**config.mk**
```make
export PLATFORM = ihp-sg13g2
export DESIGN_NAME = fdc_event_fifo_flat
export DESIGN_NICKNAME = d
export VERILOG_FILES = /design/src/rtl/fdc_event_fifo_if.sv /design/src/rtl/fdc_event_fifo.sv /design/src/flat_wrapper.sv
export SDC_FILE = /design/constraint.sdc
export NUM_CORES = 1
export LEC_CHECK = 0
export BUFFER_PORTS_ARGS = -buffer_cell sg13g2_buf_2
export CORE_UTILIZATION = 55
export CTS_CLUSTER_DIAMETER = 100
export DETAILED_ROUTE_END_ITERATION = 7
export PLACE_DENSITY = 0.73
export SYNTH_ARGS = -nofsm -noshare
export SYNTH_HDL_FRONTEND = slang
export SYNTH_SLANG_ARGS = --single-unit
```
**constraint.sdc**
```tcl
create_clock -name MSX_CLK -period 2.7 [get_ports MSX_CLK]
set_input_delay 0 -clock MSX_CLK [delete_from_list [all_inputs] [get_ports MSX_CLK]]
set_output_delay 0 -clock MSX_CLK [all_outputs]
set_load 0.1 [all_outputs]
```
**src/rtl/fdc_event_fifo_if.sv**
```systemverilog
`default_nettype none
// ============================================================================
//  Module      : fdc_event_fifo_if
//  Description : Event-strobe, SPI pin and status bundle for fdc_event_fifo.
//                The master side drives MSX events and the SPI pins; the
//                slave side (the FIFO) returns serial data and status.
//  Revision    : 1.0 - initial release
// ============================================================================
interface fdc_event_fifo_if #(
  parameter int DEPTH_LOG2 = 3
);
  logic                  EV_VALID;
  logic                  EV_nLDOR;
  logic                  EV_A0;
  logic                  EV_nWR;
  logic                  EV_nRD;
  logic [7:0]            EV_DATA;
  logic                  SPI_CS;
  logic                  SPI_CLK;
  logic                  SPI_MISO;
  logic                  EV_IRQ;
  logic [DEPTH_LOG2:0]   FIFO_LEVEL;
  logic                  OVERFLOW;

  modport master (
    output EV_VALID, EV_nLDOR, EV_A0, EV_nWR, EV_nRD, EV_DATA, SPI_CS, SPI_CLK,
    input  SPI_MISO, EV_IRQ, FIFO_LEVEL, OVERFLOW
  );

  modport slave (
    input  EV_VALID, EV_nLDOR, EV_A0, EV_nWR, EV_nRD, EV_DATA, SPI_CS, SPI_CLK,
    output SPI_MISO, EV_IRQ, FIFO_LEVEL, OVERFLOW
  );
endinterface
`default_nettype wire

```
**src/rtl/fdc_event_fifo.sv**
```systemverilog
`default_nettype none
// ============================================================================
//  Module      : fdc_event_fifo
//  Description : Queues decoded MSX accesses to the WD37C65C / LDOR window and
//                hands them to the STM32 as 16-bit SPI mode-0 frames, one
//                entry per chip-select assertion. SPI pins are oversampled.
//  Revision    : 1.0 - initial release
// ============================================================================
module fdc_event_fifo #(
  parameter int DEPTH_LOG2 = 3
) (
  input  wire logic        MSX_CLK,
  input  wire logic        RESET,
  fdc_event_fifo_if.slave  bus
);
  localparam int                  DEPTH      = 1 << DEPTH_LOG2;
  localparam logic [DEPTH_LOG2:0] LEVEL_FULL = (DEPTH_LOG2 + 1)'(DEPTH);
  localparam logic [4:0]          FRAME_BITS = 5'd16;

  // Storage keeps only the variable fields: {nLDOR, A0, nWR, nRD, DATA}.
  logic [11:0]           mem [DEPTH];
  logic [DEPTH_LOG2-1:0] wr_ptr;
  logic [DEPTH_LOG2-1:0] rd_ptr;
  logic [DEPTH_LOG2:0]   level;
  logic [DEPTH_LOG2:0]   level_next;
  logic                  irq;
  logic                  overflow;
  logic                  ovf_pend;

  logic [15:0]           shift;
  logic [4:0]            bit_cnt;
  logic                  active;

  logic                  cs_meta, cs_sync, cs_prev;
  logic                  sck_meta, sck_sync, sck_prev;

  logic                  empty, full;
  logic                  cs_fall, cs_rise, sck_fall;
  logic                  push, pop, drop;
  logic [11:0]           head;
  logic [15:0]           frame;

  assign empty    = (level == '0);
  assign full     = (level == LEVEL_FULL);
  assign cs_fall  = cs_prev & ~cs_sync;
  assign cs_rise  = ~cs_prev & cs_sync;
  assign sck_fall = sck_prev & ~sck_sync;

  // A pop only happens at the start of a frame; a full FIFO still accepts a
  // push in the same cycle because the pop frees the slot being written.
  assign pop  = cs_fall & ~empty;
  assign push = bus.EV_VALID & (~full | pop);
  assign drop = bus.EV_VALID & full & ~pop;

  assign head  = mem[rd_ptr];
  assign frame = {1'b1, head[11:8], ovf_pend, 2'b00, head[7:0]};

  assign bus.SPI_MISO   = shift[15];
  assign bus.EV_IRQ     = irq;
  assign bus.FIFO_LEVEL = level;
  assign bus.OVERFLOW   = overflow;

  // Double-flop the asynchronous SPI pins and keep one extra stage for edges.
  always_ff @(posedge MSX_CLK) begin
    if (RESET) begin
      cs_meta  <= 1'b1;
      cs_sync  <= 1'b1;
      cs_prev  <= 1'b1;
      sck_meta <= 1'b0;
      sck_sync <= 1'b0;
      sck_prev <= 1'b0;
    end else begin
      cs_meta  <= bus.SPI_CS;
      cs_sync  <= cs_meta;
      cs_prev  <= cs_sync;
      sck_meta <= bus.SPI_CLK;
      sck_sync <= sck_meta;
      sck_prev <= sck_sync;
    end
  end

  // Entry count after this cycle's push/pop; both together leave it as is.
  always_comb begin
    level_next = level;
    if (push && !pop) begin
      level_next = level + 1'b1;
    end else if (pop && !push) begin
      level_next = level - 1'b1;
    end
  end

  // Entry storage; contents need no reset because the pointers define validity.
  always_ff @(posedge MSX_CLK) begin
    if (!RESET && push) begin
      mem[wr_ptr] <= {bus.EV_nLDOR, bus.EV_A0, bus.EV_nWR, bus.EV_nRD, bus.EV_DATA};
    end
  end

  // Pointers, level, interrupt and overflow bookkeeping.
  always_ff @(posedge MSX_CLK) begin
    if (RESET) begin
      wr_ptr   <= '0;
      rd_ptr   <= '0;
      level    <= '0;
      irq      <= 1'b0;
      overflow <= 1'b0;
      ovf_pend <= 1'b0;
    end else begin
      if (push) begin
        wr_ptr <= wr_ptr + 1'b1;
      end
      if (pop) begin
        rd_ptr   <= rd_ptr + 1'b1;
        ovf_pend <= 1'b0;
      end
      if (drop) begin
        ovf_pend <= 1'b1;
        overflow <= 1'b1;
      end
      level <= level_next;
      irq   <= (level_next != '0);
    end
  end

  // Frame shifter: load on CS fall, clear on CS rise, shift on SCK fall.
  // Shifting is only armed by a synchronised CS fall, so SCK edges left over
  // from a transfer interrupted by reset are ignored.
  always_ff @(posedge MSX_CLK) begin
    if (RESET) begin
      shift   <= '0;
      bit_cnt <= '0;
      active  <= 1'b0;
    end else if (cs_fall) begin
      shift   <= pop ? frame : 16'h0000;
      bit_cnt <= '0;
      active  <= 1'b1;
    end else if (cs_rise) begin
      shift   <= '0;
      bit_cnt <= '0;
      active  <= 1'b0;
    end else if (active && sck_fall && (bit_cnt != FRAME_BITS)) begin
      shift   <= {shift[14:0], 1'b0};
      bit_cnt <= bit_cnt + 5'd1;
    end
  end
endmodule
`default_nettype wire

```
**src/flat_wrapper.sv**
```systemverilog
// flat-port wrapper written by rule: the top's interface ports become plain ports
module fdc_event_fifo_flat 
#(
  parameter int DEPTH_LOG2 = 3
)
  (MSX_CLK, RESET, bus_EV_VALID, bus_EV_nLDOR, bus_EV_A0, bus_EV_nWR, bus_EV_nRD, bus_EV_DATA, bus_SPI_CS, bus_SPI_CLK, bus_SPI_MISO, bus_EV_IRQ, bus_FIFO_LEVEL, bus_OVERFLOW);
  fdc_event_fifo_if #(.DEPTH_LOG2(DEPTH_LOG2)) bus_i ();
  input  wire logic MSX_CLK;
  input  wire logic RESET;
  input wire logic [$bits(bus_i.EV_VALID)-1:0] bus_EV_VALID;
  input wire logic [$bits(bus_i.EV_nLDOR)-1:0] bus_EV_nLDOR;
  input wire logic [$bits(bus_i.EV_A0)-1:0] bus_EV_A0;
  input wire logic [$bits(bus_i.EV_nWR)-1:0] bus_EV_nWR;
  input wire logic [$bits(bus_i.EV_nRD)-1:0] bus_EV_nRD;
  input wire logic [$bits(bus_i.EV_DATA)-1:0] bus_EV_DATA;
  input wire logic [$bits(bus_i.SPI_CS)-1:0] bus_SPI_CS;
  input wire logic [$bits(bus_i.SPI_CLK)-1:0] bus_SPI_CLK;
  output wire logic [$bits(bus_i.SPI_MISO)-1:0] bus_SPI_MISO;
  output wire logic [$bits(bus_i.EV_IRQ)-1:0] bus_EV_IRQ;
  output wire logic [$bits(bus_i.FIFO_LEVEL)-1:0] bus_FIFO_LEVEL;
  output wire logic [$bits(bus_i.OVERFLOW)-1:0] bus_OVERFLOW;
  assign bus_i.EV_VALID = bus_EV_VALID;
  assign bus_i.EV_nLDOR = bus_EV_nLDOR;
  assign bus_i.EV_A0 = bus_EV_A0;
  assign bus_i.EV_nWR = bus_EV_nWR;
  assign bus_i.EV_nRD = bus_EV_nRD;
  assign bus_i.EV_DATA = bus_EV_DATA;
  assign bus_i.SPI_CS = bus_SPI_CS;
  assign bus_i.SPI_CLK = bus_SPI_CLK;
  assign bus_SPI_MISO = bus_i.SPI_MISO;
  assign bus_EV_IRQ = bus_i.EV_IRQ;
  assign bus_FIFO_LEVEL = bus_i.FIFO_LEVEL;
  assign bus_OVERFLOW = bus_i.OVERFLOW;
  fdc_event_fifo #(.DEPTH_LOG2(DEPTH_LOG2)) u_core (.MSX_CLK(MSX_CLK), .RESET(RESET), .bus(bus_i));
endmodule
```
==> impl_metrics.ini, run 1 <==
[route]
wl_metal4_um = 537
via_per_inst = 5.80
num_vias = 4656
wirelength_um = 20000
drc = 0
topRoutingLayerUsed = Metal5
ant_nets = 0
wl_per_cell_um = 25.0
drtIter0Drc = 254
wl_metal3_um = 8830
wl_metal2_um = 10700
dr.pass1.iters = 4

[pwr]
p_total_mw = 6.23
vdd_drop_max_uv = 8010
p_int_mw = 5.19
p_leak_nw = 509
p_comb_share_pct = 7.2
switching_share_pct = 16.7
pwr-share-clk_pct = 40.3
power_frac_seq_pct = 52.5
p_switching_mw = 1.04
power.density_nw_per_um2 = 422

[critical_path]
cp-end-kind = flop
crit_path_top_delay_cell = nor3_2
path_cells = inv_1 > nand4_1 > nand4_1 > nor3_2 > buf_1 > mux2_1
worstPathArrival_ps = 1940
worstPathMaxFanout = 7
critPathLaunchType = flop
path_common_cell = nand4_1
worst-endpoint-required_ps = 2960
max_stage_delay_ps = 350
path_class = reg2reg

[die]
nWellTaps = 0
die-area_sq_um = 33400
core_area_sq_um = 21200
rows = 38
start_util_pct = 56.6
fp.dieH_um = 183
chipWidth_um = 183
ios = 24

[clocking]
clk_pin_slew_ps = 30
cts_tree = built
clkSinkCount = 140
hold_buffers = 17
clock_latency_ps = 380
cts_buffer_depth = 3
cts_setup_buffers = 0
cts_resized = 0
cts_root_buf = buf_8
cts_htree_levels = 5
cts_buffers = 49

[finish]
nets = 810
fin_area_sq_um = 14800
final_cells = 803
final_core_util_pct = 69.8
drive_gt1_share_pct = 9.96
syn_to_final_growth_pct = 23.2
antenna_cells = 0

[yosys]
synth_top_area_share_pct = 57.2
synth_common_cells = dfrbpq_1, mux2_1, o21ai_1, nand2b_1, buf_1
ys_top_cells_by_area = dfrbpq_1, mux2_1, o21ai_1
ys_types = 33
synth_largest_area_cell = dfrbpq_1
ys_warn_count = 1
synthesis.instances = 580
ys_ff_latch = 140
syn_avg_cell_area_sq_um = 20.7
netlist_area_sq_um = 12000
seq_area_frac_synth_pct = 57.2
yosys_most_used_dff = dfrbpq_1
synth.most_common_cell = dfrbpq_1

[timing]
max_freq_ghz = 0.594
worst_slack_ps = 1020
min_period_ps = 1680
fin_tns_setup_ps = 0
post-route-period-util_pct = 62.4
final_max_slew_viol_count = 0
slew_headroom_pct = 75.7
setup_viol = 0
hold_viol_final = 0
worstMarginPinSlew_ps = 608
whs_ps = 178
fin_skew_ps = 22.3
grt_setup_unrepaired = no
drv_fanout = 1

[placement]
pre_cts_ws_ps = 992
dpl-instance-area_sq_um = 12900
gp_congestion = 0.476
port_buffers = 23
dpl.cell_count = 725
dpl.hpwl_um = 14100

[hold_path]
worstHoldPathType = in2reg

[global_routing]
grt_pass1_wl_um = 32500
antenna_found_initial = 0
grt_max_degree = 17
grt_pass1_vias = 4940
grt_overflow = 0
grt_usage_pct = 8.47

[outcome]
violations = max-fanout violations
outcome = finished, violations left

[job]
cap_violations = 0
[state kept, by name, indices dropped and copies added (netlist names), named ones only]
name and flops:
u_core.rd_ptr 3, u_core.sck_sync 1, u_core.sck_meta 1, u_core.ovf_pend 1, u_core.bus.OVERFLOW 1, u_core.wr_ptr 3
u_core.shift 16, u_core.sck_prev 1, u_core.cs_sync 1, u_core.active 1, u_core.cs_meta 1, u_core.bus.EV_IRQ 1
u_core.bus.FIFO_LEVEL 4, u_core.cs_prev 1, u_core.mem 96, u_core.bit_cnt 5
[worst max-delay path, delay by kind of cell (launching register included)]
kind	cells	cell delay, ps
DFF	1	240
and+or+nand+nor	3	730
buffers and inverters	2	390
muxes	1	210
[worst paths after layout]
| check | cells past startpoint | from | slack (ps) | end |
|---|---|---|---|---|
| worst min-delay path | 3 | bus_SPI_CS | 180 | u_core.cs_meta |
| worst max register to register | 6 | u_core.bus.FIFO_LEVEL[0] | 1020 | u_core.mem[4][3] |
| worst min register to register | 1 | u_core.sck_meta | 260 | u_core.sck_sync |
| worst max-delay path | 6 | u_core.bus.FIFO_LEVEL[0] | 1020 | u_core.mem[4][3] |
[layout make-up]
class                           instances  area, sq um
Inverter                               19          105
Multi-Input combinational cell        362         4430
Tie cell                              140         1020
Sequential cell                       140         6860
Clock inverter                         12         65.3
Fill cell                             931         6400
Clock buffer                           49         1500
Timing Repair Buffer                   81          784
[power by group through the flow]
stage | logic (mW) | registers (mW) | clock network [mW]
after global routing | 0.498 | 3.29 | 2.65
after CTS | 0.448 | 3.27 | 2.53
after floorplan | 0.351 | 3.27 | 0
after detailed placement | 0.430 | 3.29 | 0
final | 0.452 | 3.27 | 2.51
after global placement | 0.417 | 3.28 | 0
[metal layers]
layer | global-route usage (%) | vias to the layer above
Metal5 | 0 | -
Metal4 | 0.134 | 2
Metal3 | 13.5 | 104
Metal2 | 21.1 | 2109
Metal1 | - | 2441
[cell usage in the layout, fill, tap and decap left out, types with 6 or more instances in the layout]
cell type / instances
a21oi_1: 11
nand2_1: 10
tiehi: 140
nand3_1: 16
a221oi_1: 15
o21ai_1: 59
dfrbpq_1: 140
mux2_1: 100
buf_16: 16
nor2_1: 26
dlygate4sd3_1: 17
xor2_1: 6
buf_2: 23
nand2b_1: 47
nor2b_1: 7
inv_1: 30
a22oi_1: 25
buf_1: 41
nor3_1: 6
buf_8: 33
[kinds of logic (layout without fill, tap and decap cells)]
family / after synthesis / count (layout) / synth area share, %
AOI/OAI and AO/OA: 113 / 113 / 9.70
xor gates and xnor gates: 9 / 9 / 1.09
buffers and inverters: 77 / 161 / 5.74
DFF: 140 / 140 / 57.2
muxes: 102 / 102 / 15.8
other: 1 / 140 / 0.0606
and+or+nand+nor: 138 / 138 / 10.4
Note: power is estimated with default switching activity, not from simulation.
==> inputs of run 2 (changes only) <==
- PLACE_DENSITY: 0.73 -> 0.76
- clock period: 2.7 -> 1.35 ns (I/O delays scaled with it)
==> run 2 against run 1 <==
The flow still finishes with violations (max-fanout violations); register-to-register slack got worse by 960 ps; non-clock buffer count rose by 19; sequential cell count stayed put; die area unchanged; critical path depth rose by 2; sequential power grew 100%; largest power group unchanged; power increased by 100%.
==> impl_metrics.ini, run 2 (same netlist as run 1, synthesis figures left out) <==
[clocking]
cts_htree_levels = 5
cts_buffer_depth = 3
cts_root_buf = buf_8
cts_tree = built
clkSinkCount = 140
clock_latency_ps = 370
cts_buffers = 49
clk_pin_slew_ps = 30

[route]
drtIter0Drc = 280
ant_nets = 0
dr.pass1.iters = 4
num_vias = 4776
via_per_inst = 5.80
drc = 0
wl_per_cell_um = 25.4
wirelength_um = 20900

[global_routing]
grt_pass1_wl_um = 33300
grt_usage_pct = 8.64
antenna_found_initial = 0
grt_overflow = 0
grt_pass1_vias = 4980
grt_max_degree = 17

[timing]
slew_headroom_pct = 90.0
fin_skew_ps = 8.88
drv_fanout = 1
min_period_ps = 1290
setup_viol = 0
fin_tns_setup_ps = 0
hold_viol_final = 0
post-route-period-util_pct = 95.9
grt_setup_unrepaired = yes
final_max_slew_viol_count = 0
whs_ps = 181
worstMarginPinSlew_ps = 252
max_freq_ghz = 0.773

[job]
cap_violations = 0

[critical_path]
rrSetupSlack_ps = 60
max_stage_delay_ps = 200
path_class = reg2reg
cp_num_buf_inv = 3
path_cells = nor2_2 > nand4_1 > buf_2 > nand4_1 > buf_4 > or2_1 > buf_4 > mux2_1
worstPathArrival_ps = 1530
worstPathMaxFanout = 7
crit_family = simple AND/OR/NAND/NOR gates
ff2ff_path_depth = 8
r2r_start = u_core.bus.FIFO_LEVEL[2]
critPathLaunchType = flop
worst-endpoint-required_ps = 1590
cp-end-kind = flop
crit_path_top_delay_cell = dfrbpq_2
cp.depth = 8
r2r-end = u_core.mem[7][5]

[finish]
largestRegisters = u_core.mem (96), u_core.shift (16), u_core.bit_cnt (5)
final_cells = 823
registers.top_by_ff_count = u_core.mem
final_core_util_pct = 71.2
final_cell_mix = tiehi, dfrbpq_1, mux2_1
nFillCells = 875
largest_register_ffs = 96
antenna_cells = 0
drive_gt1_share_pct = 14.3
nets = 829
layout_commonest_cell = tiehi
syn_to_final_growth_pct = 25.7

[die]
core_area_sq_um = 21200
fp.dieH_um = 183
nWellTaps = 0
ios = 24
rows = 38
chipWidth_um = 183
start_util_pct = 56.6
die-area_sq_um = 33400

[pwr]
p_leak_nw = 502
vdd_drop_max_uv = 6380
power.density_nw_per_um2 = 831

[hold_path]
holdPathEnd = u_core.cs_meta
worstHoldPathType = in2reg
min_from = bus_SPI_CS
whs_path_depth = 3

[placement]
dpl.cell_count = 740
dpl.hpwl_um = 14800
gp_congestion = 0.453
port_buffers = 23

[outcome]
violations = max-fanout violations
outcome = finished, violations left
==> run 2: worst max path at each step <==
stage                             start                 to  slack (ps)
4_1_cts        u_core.bus.FIFO_LEVEL[0]   u_core.mem[3][6]           1
5_1_grt                  u_core.cs_sync   u_core.mem[3][4]         -30
6_report       u_core.bus.FIFO_LEVEL[2]   u_core.mem[7][5]          60
2_1_floorplan  u_core.bus.FIFO_LEVEL[1]  u_core.mem[4][10]         -40
3_5_place_dp             u_core.cs_sync   u_core.mem[4][5]          30
3_3_place_gp   u_core.bus.FIFO_LEVEL[0]   u_core.mem[3][0]          30
==> run 2: worst min-delay path, stage by stage <==
cell           delay (ps)
dlygate4sd3_1         350
buf_2                  70
or2_1                  60
==> run 2: layout make-up <==
class | instances | area (sq um) | area share [%]
clock buffers | 50 | 1510 | 10.0
inverters | 19 | 111 | 0.734
multi-input cells | 362 | 4430 | 29.4
repair buffers | 100 | 1070 | 7.08
flip-flops and latches | 140 | 6870 | 45.6
tie cells | 140 | 1020 | 6.74
clock inverters | 12 | 65.3 | 0.433
==> run 2: metrics by stage <==
step           power (mW)  setup slack, ps  area (sq um)
3_3_place_gp         7.41             31.7         13100
3_5_place_dp         7.46             26.5         13100
4_1_cts              12.5             1.15         15000
6_report             12.5             55.7         15100
5_1_grt              12.9            -30.1         15100
2_1_floorplan        7.25            -43.9         13000
==> run 2: metal layers <==
layer	GRT usage, %	share of wire, %	routed length [um]
Metal4	0	3.5	743
Metal3	13.4	43	8960
Metal2	22.0	54	11200
Metal5	0	0	0
==> run 2: what timing repair did <==
item | 4_1_cts | 5_1_grt
pin swaps | 1 | 4
gates cloned | 0 | 0
setup buffers | 0 | 4
endpoints found under the hold margin | 123 | 0
setup endpoints to repair | 1 | 95
gates resized for setup | 0 | 17
hold buffers | 17 | 0
==> run 2: power by group <==
| part | total [mW] | internal, mW | switching, mW |
|---|---|---|---|
| logic | 0.919 | 0.512 | 0.407 |
| clock network | 5.05 | 3.54 | 1.50 |
| registers | 6.55 | 6.35 | 0.202 |
